`config.mk`:
```
export PLATFORM = ihp-sg13g2
export DESIGN_NAME = spm_arbiter
export DESIGN_NICKNAME = d
export VERILOG_FILES = /design/src/rtl/spm_arbiter.sv
export SDC_FILE = /design/constraint.sdc
export NUM_CORES = 1
export LEC_CHECK = 0
export ABC_CLOCK_PERIOD_IN_PS = 1800
export BUFFER_PORTS_ARGS = -buffer_cell sg13g2_buf_2
export CORE_MARGIN = 20
export CORE_UTILIZATION = 39
export DETAILED_ROUTE_END_ITERATION = 10
export GPL_TIMING_DRIVEN = 0
export PLACE_DENSITY = 0.95
export REMOVE_ABC_BUFFERS = 1
export SYNTH_ARGS = -nofsm -noshare
export SYNTH_HDL_FRONTEND = slang
export SYNTH_SLANG_ARGS = --single-unit
```
`constraint.sdc`:
```
create_clock -name clk -period 1.8 [get_ports clk]
set_clock_uncertainty 0.15 [all_clocks]
set_input_delay 0 -clock clk [delete_from_list [all_inputs] [get_ports clk]]
set_output_delay 0 -clock clk [all_outputs]
set_load 0.05 [all_outputs]
```
`src/rtl/spm_arbiter.sv`:
```
// spm_arbiter: shares the single-port data scratchpad between the CPU memory
// stage and an external bus master (debug/DMA).
//
// Ports:
//   clk, rst_n                     clock, asynchronous active-low reset
//   cpu_req/we/addr/wdata/byteena  CPU access request and payload
//   cpu_gnt, cpu_stall             CPU grant (same cycle) and pipeline stall
//   cpu_rvalid                     CPU read data valid (cycle after grant)
//   ext_req/we/addr/wdata/byteena  external access request and payload
//   ext_lock                       external master asks to keep ownership
//   ext_gnt, ext_rvalid            external grant and read data valid
//   spm_rd_data, rd_data           SPM read data in, shared read data out
//   spm_cs/we/addr/wr_data/byteena SPM macro controls, muxed from the winner
//
// The CPU wins by default. A starvation counter forces the external port to
// win after STARVE_LIMIT consecutive denied cycles, and ext_lock lets the
// external master hold the SPM for at most LOCK_MAX consecutive grants.
module spm_arbiter #(
    parameter int unsigned STARVE_LIMIT = 4,
    parameter int unsigned LOCK_MAX     = 8
) (
    input  logic        clk,
    input  logic        rst_n,

    input  logic        cpu_req,
    input  logic        cpu_we,
    input  logic [31:0] cpu_addr,
    input  logic [31:0] cpu_wdata,
    input  logic [3:0]  cpu_byteena,
    output logic        cpu_gnt,
    output logic        cpu_stall,
    output logic        cpu_rvalid,

    input  logic        ext_req,
    input  logic        ext_we,
    input  logic [31:0] ext_addr,
    input  logic [31:0] ext_wdata,
    input  logic [3:0]  ext_byteena,
    input  logic        ext_lock,
    output logic        ext_gnt,
    output logic        ext_rvalid,

    input  logic [31:0] spm_rd_data,
    output logic [31:0] rd_data,

    output logic        spm_cs,
    output logic        spm_we,
    output logic [31:0] spm_addr,
    output logic [31:0] spm_wr_data,
    output logic [3:0]  spm_byteena
);

    localparam int unsigned CNT_W   = 4;
    localparam int unsigned CNT_MAX = (1 << CNT_W) - 1;

    localparam logic [CNT_W-1:0] STARVE_LIM_C = CNT_W'(STARVE_LIMIT);
    localparam logic [CNT_W-1:0] LOCK_MAX_C   = CNT_W'(LOCK_MAX);
    localparam logic [CNT_W-1:0] CNT_SAT_C    = CNT_W'(CNT_MAX);

    typedef enum logic [1:0] {
        OWN_IDLE = 2'd0,
        OWN_CPU  = 2'd1,
        OWN_EXT  = 2'd2
    } owner_t;

    owner_t            owner;
    owner_t            owner_nxt;
    logic [CNT_W-1:0]  starve_cnt;
    logic [CNT_W-1:0]  starve_cnt_nxt;
    logic [CNT_W-1:0]  lock_cnt;
    logic [CNT_W-1:0]  lock_cnt_nxt;
    logic              lock_prev;
    logic              lock_prev_nxt;
    logic              force_ext;
    logic              lock_ext;

    // Owner, counters, lock flag and read-valid registers
    always_ff @(posedge clk or negedge rst_n) begin
        if (!rst_n) begin
            owner      <= OWN_IDLE;
            starve_cnt <= '0;
            lock_cnt   <= '0;
            lock_prev  <= 1'b0;
            cpu_rvalid <= 1'b0;
            ext_rvalid <= 1'b0;
        end else begin
            owner      <= owner_nxt;
            starve_cnt <= starve_cnt_nxt;
            lock_cnt   <= lock_cnt_nxt;
            lock_prev  <= lock_prev_nxt;
            cpu_rvalid <= cpu_gnt & ~cpu_we;
            ext_rvalid <= ext_gnt & ~ext_we;
        end
    end

    // Grant decision and next-state for owner and counters
    always_comb begin
        owner_nxt      = OWN_IDLE;
        cpu_gnt        = 1'b0;
        ext_gnt        = 1'b0;
        starve_cnt_nxt = '0;
        lock_cnt_nxt   = '0;
        lock_prev_nxt  = lock_prev;

        force_ext = ext_req && (starve_cnt == STARVE_LIM_C);
        lock_ext  = ext_req && (owner == OWN_EXT) && lock_prev &&
                    (lock_cnt < LOCK_MAX_C);

        // Starvation and lock overrides both pick EXT; otherwise CPU first
        if (force_ext || lock_ext) begin
            ext_gnt   = 1'b1;
            owner_nxt = OWN_EXT;
        end else if (cpu_req) begin
            cpu_gnt   = 1'b1;
            owner_nxt = OWN_CPU;
        end else if (ext_req) begin
            ext_gnt   = 1'b1;
            owner_nxt = OWN_EXT;
        end

        // Count consecutive denied external cycles, holding at the limit
        if (ext_req && !ext_gnt) begin
            if (starve_cnt == STARVE_LIM_C) begin
                starve_cnt_nxt = starve_cnt;
            end else begin
                starve_cnt_nxt = starve_cnt + CNT_W'(1);
            end
        end

        // Burst length; saturates so an unlocked run of EXT grants cannot wrap
        if (ext_gnt) begin
            if (owner != OWN_EXT) begin
                lock_cnt_nxt = CNT_W'(1);
            end else if (lock_cnt == CNT_SAT_C) begin
                lock_cnt_nxt = lock_cnt;
            end else begin
                lock_cnt_nxt = lock_cnt + CNT_W'(1);
            end
        end

        // Lock request is sampled only on cycles where somebody is granted
        if (ext_gnt) begin
            lock_prev_nxt = ext_lock;
        end else if (cpu_gnt) begin
            lock_prev_nxt = 1'b0;
        end
    end

    assign cpu_stall = cpu_req & ~cpu_gnt;
    assign rd_data   = spm_rd_data;
    assign spm_cs    = cpu_gnt | ext_gnt;

    // SPM payload from the winning port, zero when idle
    always_comb begin
        spm_we      = 1'b0;
        spm_addr    = '0;
        spm_wr_data = '0;
        spm_byteena = '0;
        if (cpu_gnt) begin
            spm_we      = cpu_we;
            spm_addr    = cpu_addr;
            spm_wr_data = cpu_wdata;
            spm_byteena = cpu_byteena;
        end else if (ext_gnt) begin
            spm_we      = ext_we;
            spm_addr    = ext_addr;
            spm_wr_data = ext_wdata;
            spm_byteena = ext_byteena;
        end
    end

endmodule
```
# Yosys cells after proc, flatten, opt, wreduce, memory -nomap -nowiden
# Cells that the tools add are included.
[totals] register_bits=13 in_bits=175 out_inout_bits=107
[op_classes] n_addsub=2 order_cmp=1 eq_ne=6 muxes=23 bitwise=7 n_reduce_logical=8
[op_table] operator="$mux W32" count=4
[op_table] operator="$mux W4" count=7
[op_table] operator="$mux W1" count=9
[op_table] operator="$add A4 B1 Y4 const B" count=2
[op_table] operator="$mux W2" count=3
[op_table] operator="$logic_and A1 B1 Y1" count=5
[op_table] operator="$eq A4 B3 Y1 const B" count=1
[op_table] operator="$eq A4 B4 Y1 const B" count=1
[op_table] operator="$lt A4 B4 Y1 const B" count=1
[op_table] operator="$ne A2 B2 Y1 const B" count=2
[op_table] operator="$and A1 B1 Y1" count=3
[op_table] operator="$ne A3 B3 Y1 const B" count=1
[op_table] operator="$not A1 Y1" count=3
[op_table] operator="$eq A2 B2 Y1 const B" count=1
[op_table] operator="$reduce_bool A2 Y1" count=1
[op_table] operator="$logic_not A1 Y1" count=1
[op_table] operator="$logic_or A1 B1 Y1" count=1
[op_table] operator="$or A1 B1 Y1" count=1

# Logic depth before layout (Yosys ltp)
# Gate-level depths: netlist of the first run.
[depth] depth_word=9 ltp_mapped=6

# Worst setup path after synthesis of the first run
# Ideal clock, no wire load.
[synth_timing] path_type="reg2reg" start="register starve_cnt[2]" end="register lock_cnt[0]" arrival_time_ps=1005 required_ps=1529 path_slack_ps=524 path_stages_with_launch=6 synth_period_minus_slack_ps=1276 cell_sequence="dfrbpq_1 -> nor2b_1 -> a221oi_1 -> buf_2 -> nor2_1 -> and2_1"
[synth_between] elab_chain_cells=5 word_cells_on_any_way=6 cone_classes="2 x eq/ne; 2 x mux; 2 x reduce/logical"
[synth_rtl] item="from (decl)" line_no="68" rtl="logic [CNT_W-1:0] starve_cnt;"
[synth_rtl] item="from (signal assigned)" line_no="88" rtl="starve_cnt <= starve_cnt_nxt;"
[synth_rtl] item="$eq A4 B3 Y1 *" line_no="105" rtl="force_ext = ext_req && (starve_cnt == STARVE_LIM_C);"
[synth_rtl] item="$logic_and A1 B1 Y1 *" line_no="105"
[synth_rtl] item="$logic_or A1 B1 Y1 *" line_no="110" rtl="if (force_ext || lock_ext) begin"
[synth_rtl] item="$mux W1 *" line_no="110"
[synth_rtl] item="via ext_gnt" line_no="40" rtl="output logic ext_gnt,"
[synth_rtl] item="$ne A3 B3 Y1 (no line) / $mux W4 (equally long branches)"
[synth_rtl] item="to (signal assigned)" line_no="89" rtl="lock_cnt <= lock_cnt_nxt;"
[synth_rtl] item="to (decl)" line_no="70" rtl="logic [CNT_W-1:0] lock_cnt;"
# Mark *: on every way through the listed nets, which the timed path passes. The rest lies on a longest branch.
# A chain may end at the register's enable or synchronous reset.

# Worst setup path in the final report of the first run
[layout_timing] start="register lock_cnt[3]" end="output port spm_addr[3]"
[layout_between] elab_chain_cells=6 word_cells_on_any_way=7 cone_classes="1 x order compare; 4 x mux; 2 x reduce/logical"
[layout_rtl] item="$lt A4 B4 Y1 *" line_no="107" rtl="(lock_cnt < LOCK_MAX_C);"
[layout_rtl] item="$logic_and A1 B1 Y1 *" line_no="106" rtl="lock_ext = ext_req && (owner == OWN_EXT) && lock_prev &&"
[layout_rtl] item="$logic_or A1 B1 Y1 *" line_no="110"
[layout_rtl] item="$mux W1" line_no="110"
[layout_rtl] item="$mux W32" line_no="164" rtl="end else if (ext_gnt) begin"
[layout_rtl] item="$mux W32 *" line_no="159" rtl="if (cpu_gnt) begin"
[layout_rtl] item="to (decl)" line_no="48" rtl="output logic [31:0] spm_addr,"
# Every way passes the cells marked *; elsewhere a longest branch is shown, timed or not.

==> impl_metrics.tcl, run 1 <==
set metrics [dict create \
    post-route-drc-count 0 \
    slew_violations 0 \
    crit_type "reg -> out" \
    nets 741 \
    slew_headroom 0.877 \
    dr.first_iter.drc_count 347 \
    p_per_area_nw_per_um2 214 \
    drive_above_1_share 0.423 \
    fin_util 0.680 \
    areaGrowthSynthToFinish_pct 63.2 \
    port_buffers 217 \
    ios 282 \
    clock.fmax_mhz 578 \
    cts_tree "built" \
    gr-total-overflow 0 \
    yosys_warnings 1 \
    crit_family "buffers and inverters" \
    clk_path_buf_depth 2 \
    crit_required_ns 1.65 \
    grt_util_all_layers 0.146 \
    synth_area_per_cell_sq_um 11.2 \
    reg2reg_from "owner[1]$_DFF_PN0_" \
    synthesis.area_sq_um 3630 \
    dp_hpwl_microns 14300 \
    clkLatencyLatePin_ns 0.17 \
    final_common_cell "buf_2" \
    critPathCaptureType "output pin" \
    setup_ws_ns 0.0684 \
    dieArea_sq_um 18600 \
    ant_nets 0 \
    cts-root-buf "buf_4" \
    worst_hold_path_type "in -> async" \
    grt_pass1_vias 3225 \
    finalHoldViolCount 0 \
    worst-path-buf-inv 5 \
    grt_start_max_net_pins 9 \
    r2r-end "cpu_rvalid$_DFF_PN0_" \
    cpPeakStageDelay_ns 0.24 \
    path_clk_slew_ns 0.05 \
    status "finished clean" \
    initial_core_util 0.417 \
    crit_fanout 8 \
    core_sq_um 8710 \
    leakagePower_nw 232 \
    tightest_slew_ns 0.309 \
    synth_cell_types 22 \
    wl_per_cell_microns 37.3 \
    period_needed_ns 1.73 \
    diodes 0 \
    h-tree-depth 1 \
    synth_seq_cells 13 \
    firstDrtPassIters 5 \
    num_vias 3392 \
    via_per_inst 6.00 \
    pre_cts_ws_ns -0.292 \
    path_cells "nor2b_2, a221oi_1, buf_1, buf_2, buf_1, buf_1, nand3b_1, o21ai_1, buf_4" \
    tns_ns 0 \
    final.hold.worst_slack_ns 0.0175 \
    cp_data_arrival_time_ns 1.58 \
    crit_path_top_delay_cell "dfrbpq_1" \
    finalCritPeriodShare 0.962 \
    start_kind "flop" \
    fp.dieW_microns 136 \
    power_w 0.00127 \
    syn_inst 323 \
    floorplan.die.height_microns 136 \
    drt_wl_total_microns 21100 \
    grt_first_pass_wirelength_microns 27800 \
    drv_fanout 0 \
    numCtsBuffers 3 \
    ir_worst_vdd_v 0.00267 \
    row_count 24 \
    ff2ff_setup_slack_ns 0.33 \
    reg2regPathDepth 8 \
    clock-sinks 13 \
    yosysSeqAreaShare 0.175 \
    drv_cap 0 \
    critPathMostFrequentCell "buf_1" \
    setup_viol 0 \
    place.gp.congestion 0.638 \
    antenna_found_initial 1 \
    tap_cells 0 \
    mostFrequentLayoutCells "224 x buf_2, 76 x inv_1, 71 x o21ai_1, 70 x nand3b_1, 36 x dlygate4sd3_1" \
]
state kept, by name, indices dropped and copies added (netlist names):
signal / flops
ext_rvalid: 1
cpu_rvalid: 1
lock_cnt: 4
owner: 2
starve_cnt: 4
lock_prev: 1
logic make-up (layout without fill, tap and decap cells):
logic type | count (synthesis) | count (layout) | synth area share
buf+inv | 131 | 373 | 0.303
simple gates | 99 | 99 | 0.313
compound gates | 76 | 76 | 0.192
flops | 13 | 13 | 0.175
xor+xnor | 3 | 3 | 0.0120
mux | 1 | 1 | 0.00500
per-layer routing:
metal   up-vias  track usage  wire [microns]  share of wire
Metal2     1591        0.346            9750           0.46
Metal3      288        0.231            9260           0.44
Metal4       12       0.0233            1940          0.092
Metal1     1501            -               -              -
Metal5        -            0              96         0.0046
through the flow:
stage / area [sq um] / std cells
global route: 5920 / 565
global placement: 4910 / 484
floorplan: 2940 / 267
finish: 5920 / 565
CTS: 5840 / 562
detailed placement: 5180 / 522
worst reg2reg max path, stage delays in order, from the launching register on:
cell and delay, ns:
dfrbpq_1 0.18, nor2b_2 0.15, a22oi_1 0.15, o21ai_1 0.13
buf_4 0.15, buf_4 0.14, buf_2 0.14, buf_4 0.14
nor2_1 0.04
report_power, final:
part | total [W] | switching (W) | internal, W
Combinational | 0.000745 | 0.000473 | 0.000272
Sequential | 0.000403 | 0.00000421 | 0.000399
Clock | 0.000121 | 0.0000579 | 0.0000631
what timing repair did:
item	in CTS	in global routing
resized for setup	8	18
setup endpoints to repair	32	42
setup buffers	0	3
pin swaps	0	1
hold endpoints to repair	39	0
hold buffers	36	0
cell type report:
cell class                 count  area [sq um]
clock buffer                   3          43.5
fill                         421          2790
multi-input combinational    179          1900
clock inverter                 1          5.44
sequential                    13           637
timing repair buffer         294          2930
inverter                      75           408
cell usage after synthesis:
| library cell | instances | area share |
|---|---|---|
| xnor2_1 | 1 | 0.0040 |
| nand3b_1 | 70 | 0.24 |
| nor2_1 | 8 | 0.016 |
| nand3_1 | 6 | 0.015 |
| a22oi_1 | 1 | 0.0030 |
| a221oi_1 | 1 | 0.0040 |
| buf_16 | 7 | 0.087 |
| xor2_1 | 2 | 0.0080 |
| nor2b_2 | 2 | 0.0070 |
| a21oi_1 | 3 | 0.0075 |
| nand2b_1 | 1 | 0.0025 |
| nor2b_1 | 1 | 0.0025 |
| buf_1 | 47 | 0.094 |
| o21ai_1 | 71 | 0.18 |
| nand2_1 | 5 | 0.010 |
| nor3_1 | 5 | 0.012 |
| buf_8 | 1 | 0.0065 |
| and2_1 | 1 | 0.0025 |
| inv_1 | 75 | 0.11 |
| mux2_1 | 1 | 0.0050 |
| dfrbpq_1 | 13 | 0.18 |
| buf_2 | 1 | 0.0025 |
worst max-delay path by stage:
stage / startpoint / endpoint / depth (start not counted)
global placement: ext_req / spm_wr_data[29] / 5
floorplan: starve_cnt[2]$_DFF_PN0_ / owner[0]$_DFF_PN0_ / 4
detailed placement: ext_req / spm_byteena[2] / 12
CTS: starve_cnt[2]$_DFF_PN0_ / spm_addr[3] / 9
global route: owner[1]$_DFF_PN0_ / spm_wr_data[5] / 9
finish: lock_cnt[3]$_DFFE_PN0P_ / spm_addr[3] / 9
(Power assumes the default switching activity.)
==> inputs of run 2 (changes only) <==
ABC_AREA = 1   (was unset)
CORE_UTILIZATION = 36   (was 39)
==> run 2 against run 1 <==
  * Clock-buffer cell count is the same
  * Die area shrank 5.6%
  * Synthesized area shrank 15%
  * Fmax grew 2.3%
  * Design area shrank 4.3%
  * Critical endpoint is now spm_wr_data[18]
  * Register-to-register slack lost 0.15 ns
  * Sequential share of layout area grew 0.49 points
  * Via count grew 0.24%
  * Clock power grew 3%
  * Wire length shrank 0.78%
==> impl_metrics.tcl, run 2 <==
set metrics [dict create \
    yosys_warnings 1 \
    finalCritPeriodShare 0.941 \
    placed_cells 521 \
    synth.most_common_cell "nand2_1" \
    antenna_found_initial 0 \
    clkLatencyLatePin_ns 0.18 \
    firstDrtPassIters 5 \
    yosysSeqAreaShare 0.206 \
    clock-sinks 13 \
    final_common_cell "buf_2" \
    status "finished clean" \
    setup_viol 0 \
    tap_cells 0 \
    ios 282 \
    synthesis.area_sq_um 3090 \
    cpPeakStageDelay_ns 0.19 \
    via_per_inst 6.04 \
    dr.first_iter.drc_count 363 \
    finalHoldViolCount 0 \
    synth_top_cell_by_area "nand2_1" \
    slew_violations 0 \
    core_sq_um 8010 \
    h-tree-depth 1 \
    start_kind "flop" \
    areaGrowthSynthToFinish_pct 83.7 \
    crit_family "buffers and inverters" \
    port_buffers 217 \
    wl_per_cell_microns 37.1 \
    syn_inst 322 \
    drv_fanout 0 \
    numCtsBuffers 3 \
    grt_start_max_net_pins 9 \
    crit_type "reg -> out" \
    initial_core_util 0.385 \
    path_cells "inv_1, nor2_1, nand2_1, nand3_1, nand2_2, buf_4, inv_2, buf_1, buf_1, nand2_1, nand2_1, buf_2" \
    p_per_area_nw_per_um2 224 \
    clock.fmax_mhz 591 \
    fp.dieW_microns 133 \
    critPathMostFrequentCell "nand2_1" \
    synth_commonest_cells "145 x nand2_1, 70 x nand3_1, 40 x buf_1" \
    power_w 0.00127 \
    worst_hold_path_type "in -> async" \
    crit_required_ns 1.65 \
    synth_ff_type "dfrbpq_1" \
    yosys-top-cells-area "nand2_1 34%, dfrbpq_1 21%, nand3_1 21%" \
    biggestRegsByFlops "lock_cnt (4), starve_cnt (4), owner (2)" \
    nets 739 \
    synth_seq_cells 13 \
    tns_ns 0 \
    synth_area_per_cell_sq_um 9.58 \
    synth_cell_types 17 \
    wl_metal2_microns 9050 \
    fin_util 0.707 \
    drive_above_1_share 0.421 \
    cts-root-buf "buf_4" \
    cp_num_cells 12 \
    clk_path_buf_depth 2 \
    synth_top_area_frac 0.341 \
    mostFrequentLayoutCells "214 x buf_2, 144 x nand2_1, 70 x nand3_1, 37 x dlygate4sd3_1, 27 x buf_1" \
    leakagePower_nw 203 \
    post-route-drc-count 0 \
    tightest_slew_ns 0.300 \
    dp_hpwl_microns 13700 \
    gr-total-overflow 0 \
    slew_headroom 0.880 \
    path_clk_slew_ns 0.05 \
    worst-path-buf-inv 6 \
    diodes 0 \
    cts_tree "built" \
    floorplan.die.height_microns 133 \
    drv_cap 0 \
    place.gp.congestion 0.668 \
    wl_metal4_microns 3280 \
    fin_cells 563 \
    row_count 23 \
    ir_worst_vdd_v 0.00474 \
    cp_data_arrival_time_ns 1.54 \
    ant_nets 0 \
    critPathCaptureType "output pin" \
    grt_util_all_layers 0.155 \
    route.metal3.wl_microns 8180 \
    drt_wl_total_microns 20900 \
    reg2regPathDepth 10 \
    num_vias 3400 \
    grt_pass1_vias 3106 \
    rsz0062_at_grt "no" \
    crit_path_top_delay_cell "dfrbpq_1" \
    dieArea_sq_um 17600 \
    grt_first_pass_wirelength_microns 27700 \
    period_needed_ns 1.69 \
    crit_fanout 8 \
]
==> run 2: changes by cell type after synthesis, sizes merged, moves of 2 or more <==
cell / previous run / this run
xor2: 2 / 0
o21ai: 71 / 3
nor2: 8 / 14
nand3b: 70 / 0
nand3: 6 / 70
nor3: 5 / 2
inv: 75 / 10
nand2: 5 / 147
==> run 2: cell type report <==
type	instances	area, sq um
Timing Repair Buffer	292	2980
Fill cell	378	2340
Multi-Input combinational cell	244	1950
Sequential cell	13	637
Inverter	10	56.2
Clock buffer	3	43.5
Clock inverter	1	5.44
==> run 2: worst register-to-register path, stage delays in order, from the launching register on <==
cell	delay (ns)
dfrbpq_1	0.19
inv_1	0.04
nor2_1	0.06
nand2_1	0.07
nand3_1	0.07
nand2_2	0.08
buf_2	0.09
buf_1	0.13
buf_1	0.14
o21ai_1	0.10
dlygate4sd3_1	0.39
==> run 2: worst paths after layout <==
kind                                              start  slack (ns)                       to
worst min register to register  starve_cnt[0]$_DFF_PN0_        0.13  starve_cnt[0]$_DFF_PN0_
worst min-delay path                              rst_n        0.01    lock_prev$_DFFE_PN0P_
worst max register to register  starve_cnt[2]$_DFF_PN0_        0.18    lock_prev$_DFFE_PN0P_
min in group clk                           cpu_wdata[1]        0.11           spm_wr_data[1]
worst max-delay path            starve_cnt[2]$_DFF_PN0_        0.11          spm_wr_data[18]
max in group asynchronous                         rst_n        1.39  lock_cnt[0]$_DFFE_PN0P_
==> run 2: cells by family (layout without fill, tap and decap cells) <==
group | Yosys count | count (layout) | synth area share
XOR/XNOR | 1 | 1 | 0.00470
AO/OA/AOI/OAI | 7 | 7 | 0.0206
AND/OR/NAND/NOR | 236 | 236 | 0.603
flip-flops | 13 | 13 | 0.206
buffers and inverters | 65 | 306 | 0.166
==> run 2: metal layers <==
metal / part of all wire / track usage / up-vias
Metal4: 0.16 / 0.0589 / 30
Metal2: 0.43 / 0.366 / 1521
Metal5: 0.018 / 0.00491 / -
Metal3: 0.39 / 0.216 / 368
Metal1: - / - / 1481
==> run 2: through the flow <==
step           hold slack (ns)  cell area [sq um]  worst slack, ns
3_5_place_dp            -0.149               4870           -0.218
2_1_floorplan           -0.150               2630           -0.250
5_1_grt                 0.0347               5670           0.0126
4_1_cts                 0.0135               5600           0.0439
3_3_place_gp            -0.149               4600           -0.996
6_report                0.0113               5670            0.107
==> run 2: repair_timing <==
action                     in CTS  in global routing
hold endpoints to repair       39                  0
pin swaps                       1                  1
gates resized for setup        17                 13
hold buffers                   37                  0
setup endpoints to repair      46                 18
setup buffers                   2                  0
==> run 2: where the power goes <==
| group | switching [W] | internal, W |
|---|---|---|
| Combinational | 0.000484 | 0.000258 |
| Clock | 0.0000616 | 0.0000632 |
| Sequential | 0.00000324 | 0.000399 |
| Total | 0.000549 | 0.000720 |
==> inputs of run 3 (changes only) <==
CORE_ASPECT_RATIO = 0.75   (was unset)
==> run 3 against run 2 <==
  * Wire length is 2.7% higher
  * Non-clock buffer count is 3 higher
  * Sequential cell count stayed put
==> impl_metrics.tcl, run 3 (same netlist as run 2, synthesis figures left out) <==
set metrics [dict create \
    final_cell_area_sq_um 5710 \
    clk_path_buf_depth 2 \
    wl_per_cell_microns 37.6 \
    row_count 20 \
    clock-sinks 13 \
    mostFrequentLayoutCells "217 x buf_2, 143 x nand2_1, 70 x nand3_1, 38 x dlygate4sd3_1, 27 x buf_1" \
    critPathCaptureType "output pin" \
    port_buffers 217 \
    final.hold.worst_slack_ns 0.0181 \
    cts_tree "built" \
    crit_type "reg -> out" \
    grt_pass1_vias 3047 \
    ant_nets 0 \
    clock.fmax_mhz 576 \
    path_clk_slew_ns 0.04 \
    swShare 0.429 \
    setup_viol 0 \
    finalCritPeriodShare 0.965 \
    slew_headroom 0.875 \
    period_needed_ns 1.74 \
    core_sq_um 8060 \
    numCtsBuffers 3 \
    dr.first_iter.drc_count 288 \
    cts-root-buf "buf_4" \
    tns_ns 0 \
    drive_above_1_share 0.424 \
    tightest_slew_ns 0.312 \
    place.gp.congestion 0.648 \
    seqPwrFrac 0.320 \
    antenna_found_initial 6 \
    drv_cap 0 \
    start_kind "flop" \
    dp_hpwl_microns 14600 \
    ir_worst_vdd_v 0.00349 \
    fin_cells 571 \
    tap_cells 0 \
    p_per_area_nw_per_um2 221 \
    drv_fanout 0 \
    switchingPower_w 0.000541 \
    cpPeakStageDelay_ns 0.22 \
    grt_start_max_net_pins 9 \
    placed_cells 523 \
    grt_util_all_layers 0.155 \
    post-route-drc-count 0 \
    grt_first_pass_wirelength_microns 27800 \
    drt_wl_total_microns 21500 \
    ios 282 \
    final_common_cell "buf_2" \
    status "finished clean" \
    firstDrtPassIters 4 \
    crit_path_top_delay_cell "dfrbpq_1" \
    dieArea_sq_um 17700 \
    crit_required_ns 1.65 \
    dpl_cell_area_sq_um 4880 \
    leakagePower_nw 200 \
    initial_core_util 0.383 \
    fp.dieW_microns 147 \
    finalHoldViolCount 0 \
    crit_fanout 8 \
    slew_violations 0 \
    path_cells "nor2_2, nand2_1, nand3_1, nand2_2, buf_2, buf_1, buf_1, buf_2, nand3_1, nand2_1, buf_4" \
    num_vias 3315 \
    fillers 397 \
    h-tree-depth 1 \
    worst_hold_path_type "in -> async" \
    cp_data_arrival_time_ns 1.59 \
    fin_util 0.709 \
    areaGrowthSynthToFinish_pct 85.0 \
    clkLatencyLatePin_ns 0.17 \
    clockPowerShare 0.093 \
    via_per_inst 5.81 \
    gr-total-overflow 0 \
    floorplan.die.height_microns 120 \
    internal_power_w 0.000720 \
    nets 742 \
    combPwrFrac 0.587 \
    biggestRegsByFlops "lock_cnt (4), starve_cnt (4), owner (2)" \
]
==> run 3: area by class of cell <==
cell class | count | area [sq um] | area share
Inverter | 10 | 56.2 | 0.00985
Multi-Input combinational cell | 244 | 1950 | 0.341
Timing Repair Buffer | 295 | 2990 | 0.524
Clock inverter | 1 | 5.44 | 0.000953
Sequential cell | 13 | 637 | 0.112
Clock buffer | 3 | 43.5 | 0.00763
Antenna cell | 5 | 27.2 | 0.00477
==> run 3: final timing paths <==
| kind | start | slack [ns] | depth (start not counted) | end |
|---|---|---|---|---|
| hold reg to reg | starve_cnt[0]$_DFF_PN0_ | 0.16 | 1 | starve_cnt[0]$_DFF_PN0_ |
| max in group asynchronous | rst_n | 1.38 | 2 | lock_cnt[0]$_DFFE_PN0P_ |
| setup reg to reg | starve_cnt[0]$_DFF_PN0_ | 0.33 | 9 | cpu_rvalid$_DFF_PN0_ |
| setup / recovery | starve_cnt[0]$_DFF_PN0_ | 0.06 | 11 | spm_addr[9] |
| hold / removal | rst_n | 0.02 | 2 | lock_cnt[1]$_DFFE_PN0P_ |
| min in group clk | cpu_req | 0.02 | 4 | owner[0]$_DFF_PN0_ |
==> run 3: metal layers <==
metal	routed length, microns	global-route usage
Metal2	9730	0.371
Metal5	83	0.00605
Metal4	2540	0.0386
Metal3	9110	0.230
==> run 3: stage by stage <==
stage,worst slack (ns),power [W]
final,0.0625,0.00126
after detailed placement,-0.117,0.000978
after CTS,0.0319,0.00123
after global routing,-0.00516,0.00130
after floorplan,-0.250,0.000717
after global placement,-0.961,0.000950
==> run 3: power groups by stage <==
stage	clock network, W	logic [W]	registers, W
finish	0.000117	0.000740	0.000403
CTS	0.000120	0.000705	0.000403
global route	0.000130	0.000764	0.000403
floorplan	0	0.000307	0.000410
detailed placement	0	0.000570	0.000408
global placement	0	0.000543	0.000407
==> run 3: critical path: cells and delay by family, from the launching register on <==
kind	cells	cell delay (ns)
buffers and inverters	5	0.69
flip-flops	1	0.22
AND/OR/NAND/NOR	6	0.49
==> run 3: timing repair <==
action	4_1_cts	5_1_grt
gates resized for setup	21	9
setup endpoints to repair	50	32
endpoints found under the hold margin	39	0
pin swaps	0	1
hold buffers	38	0
setup buffers	0	2
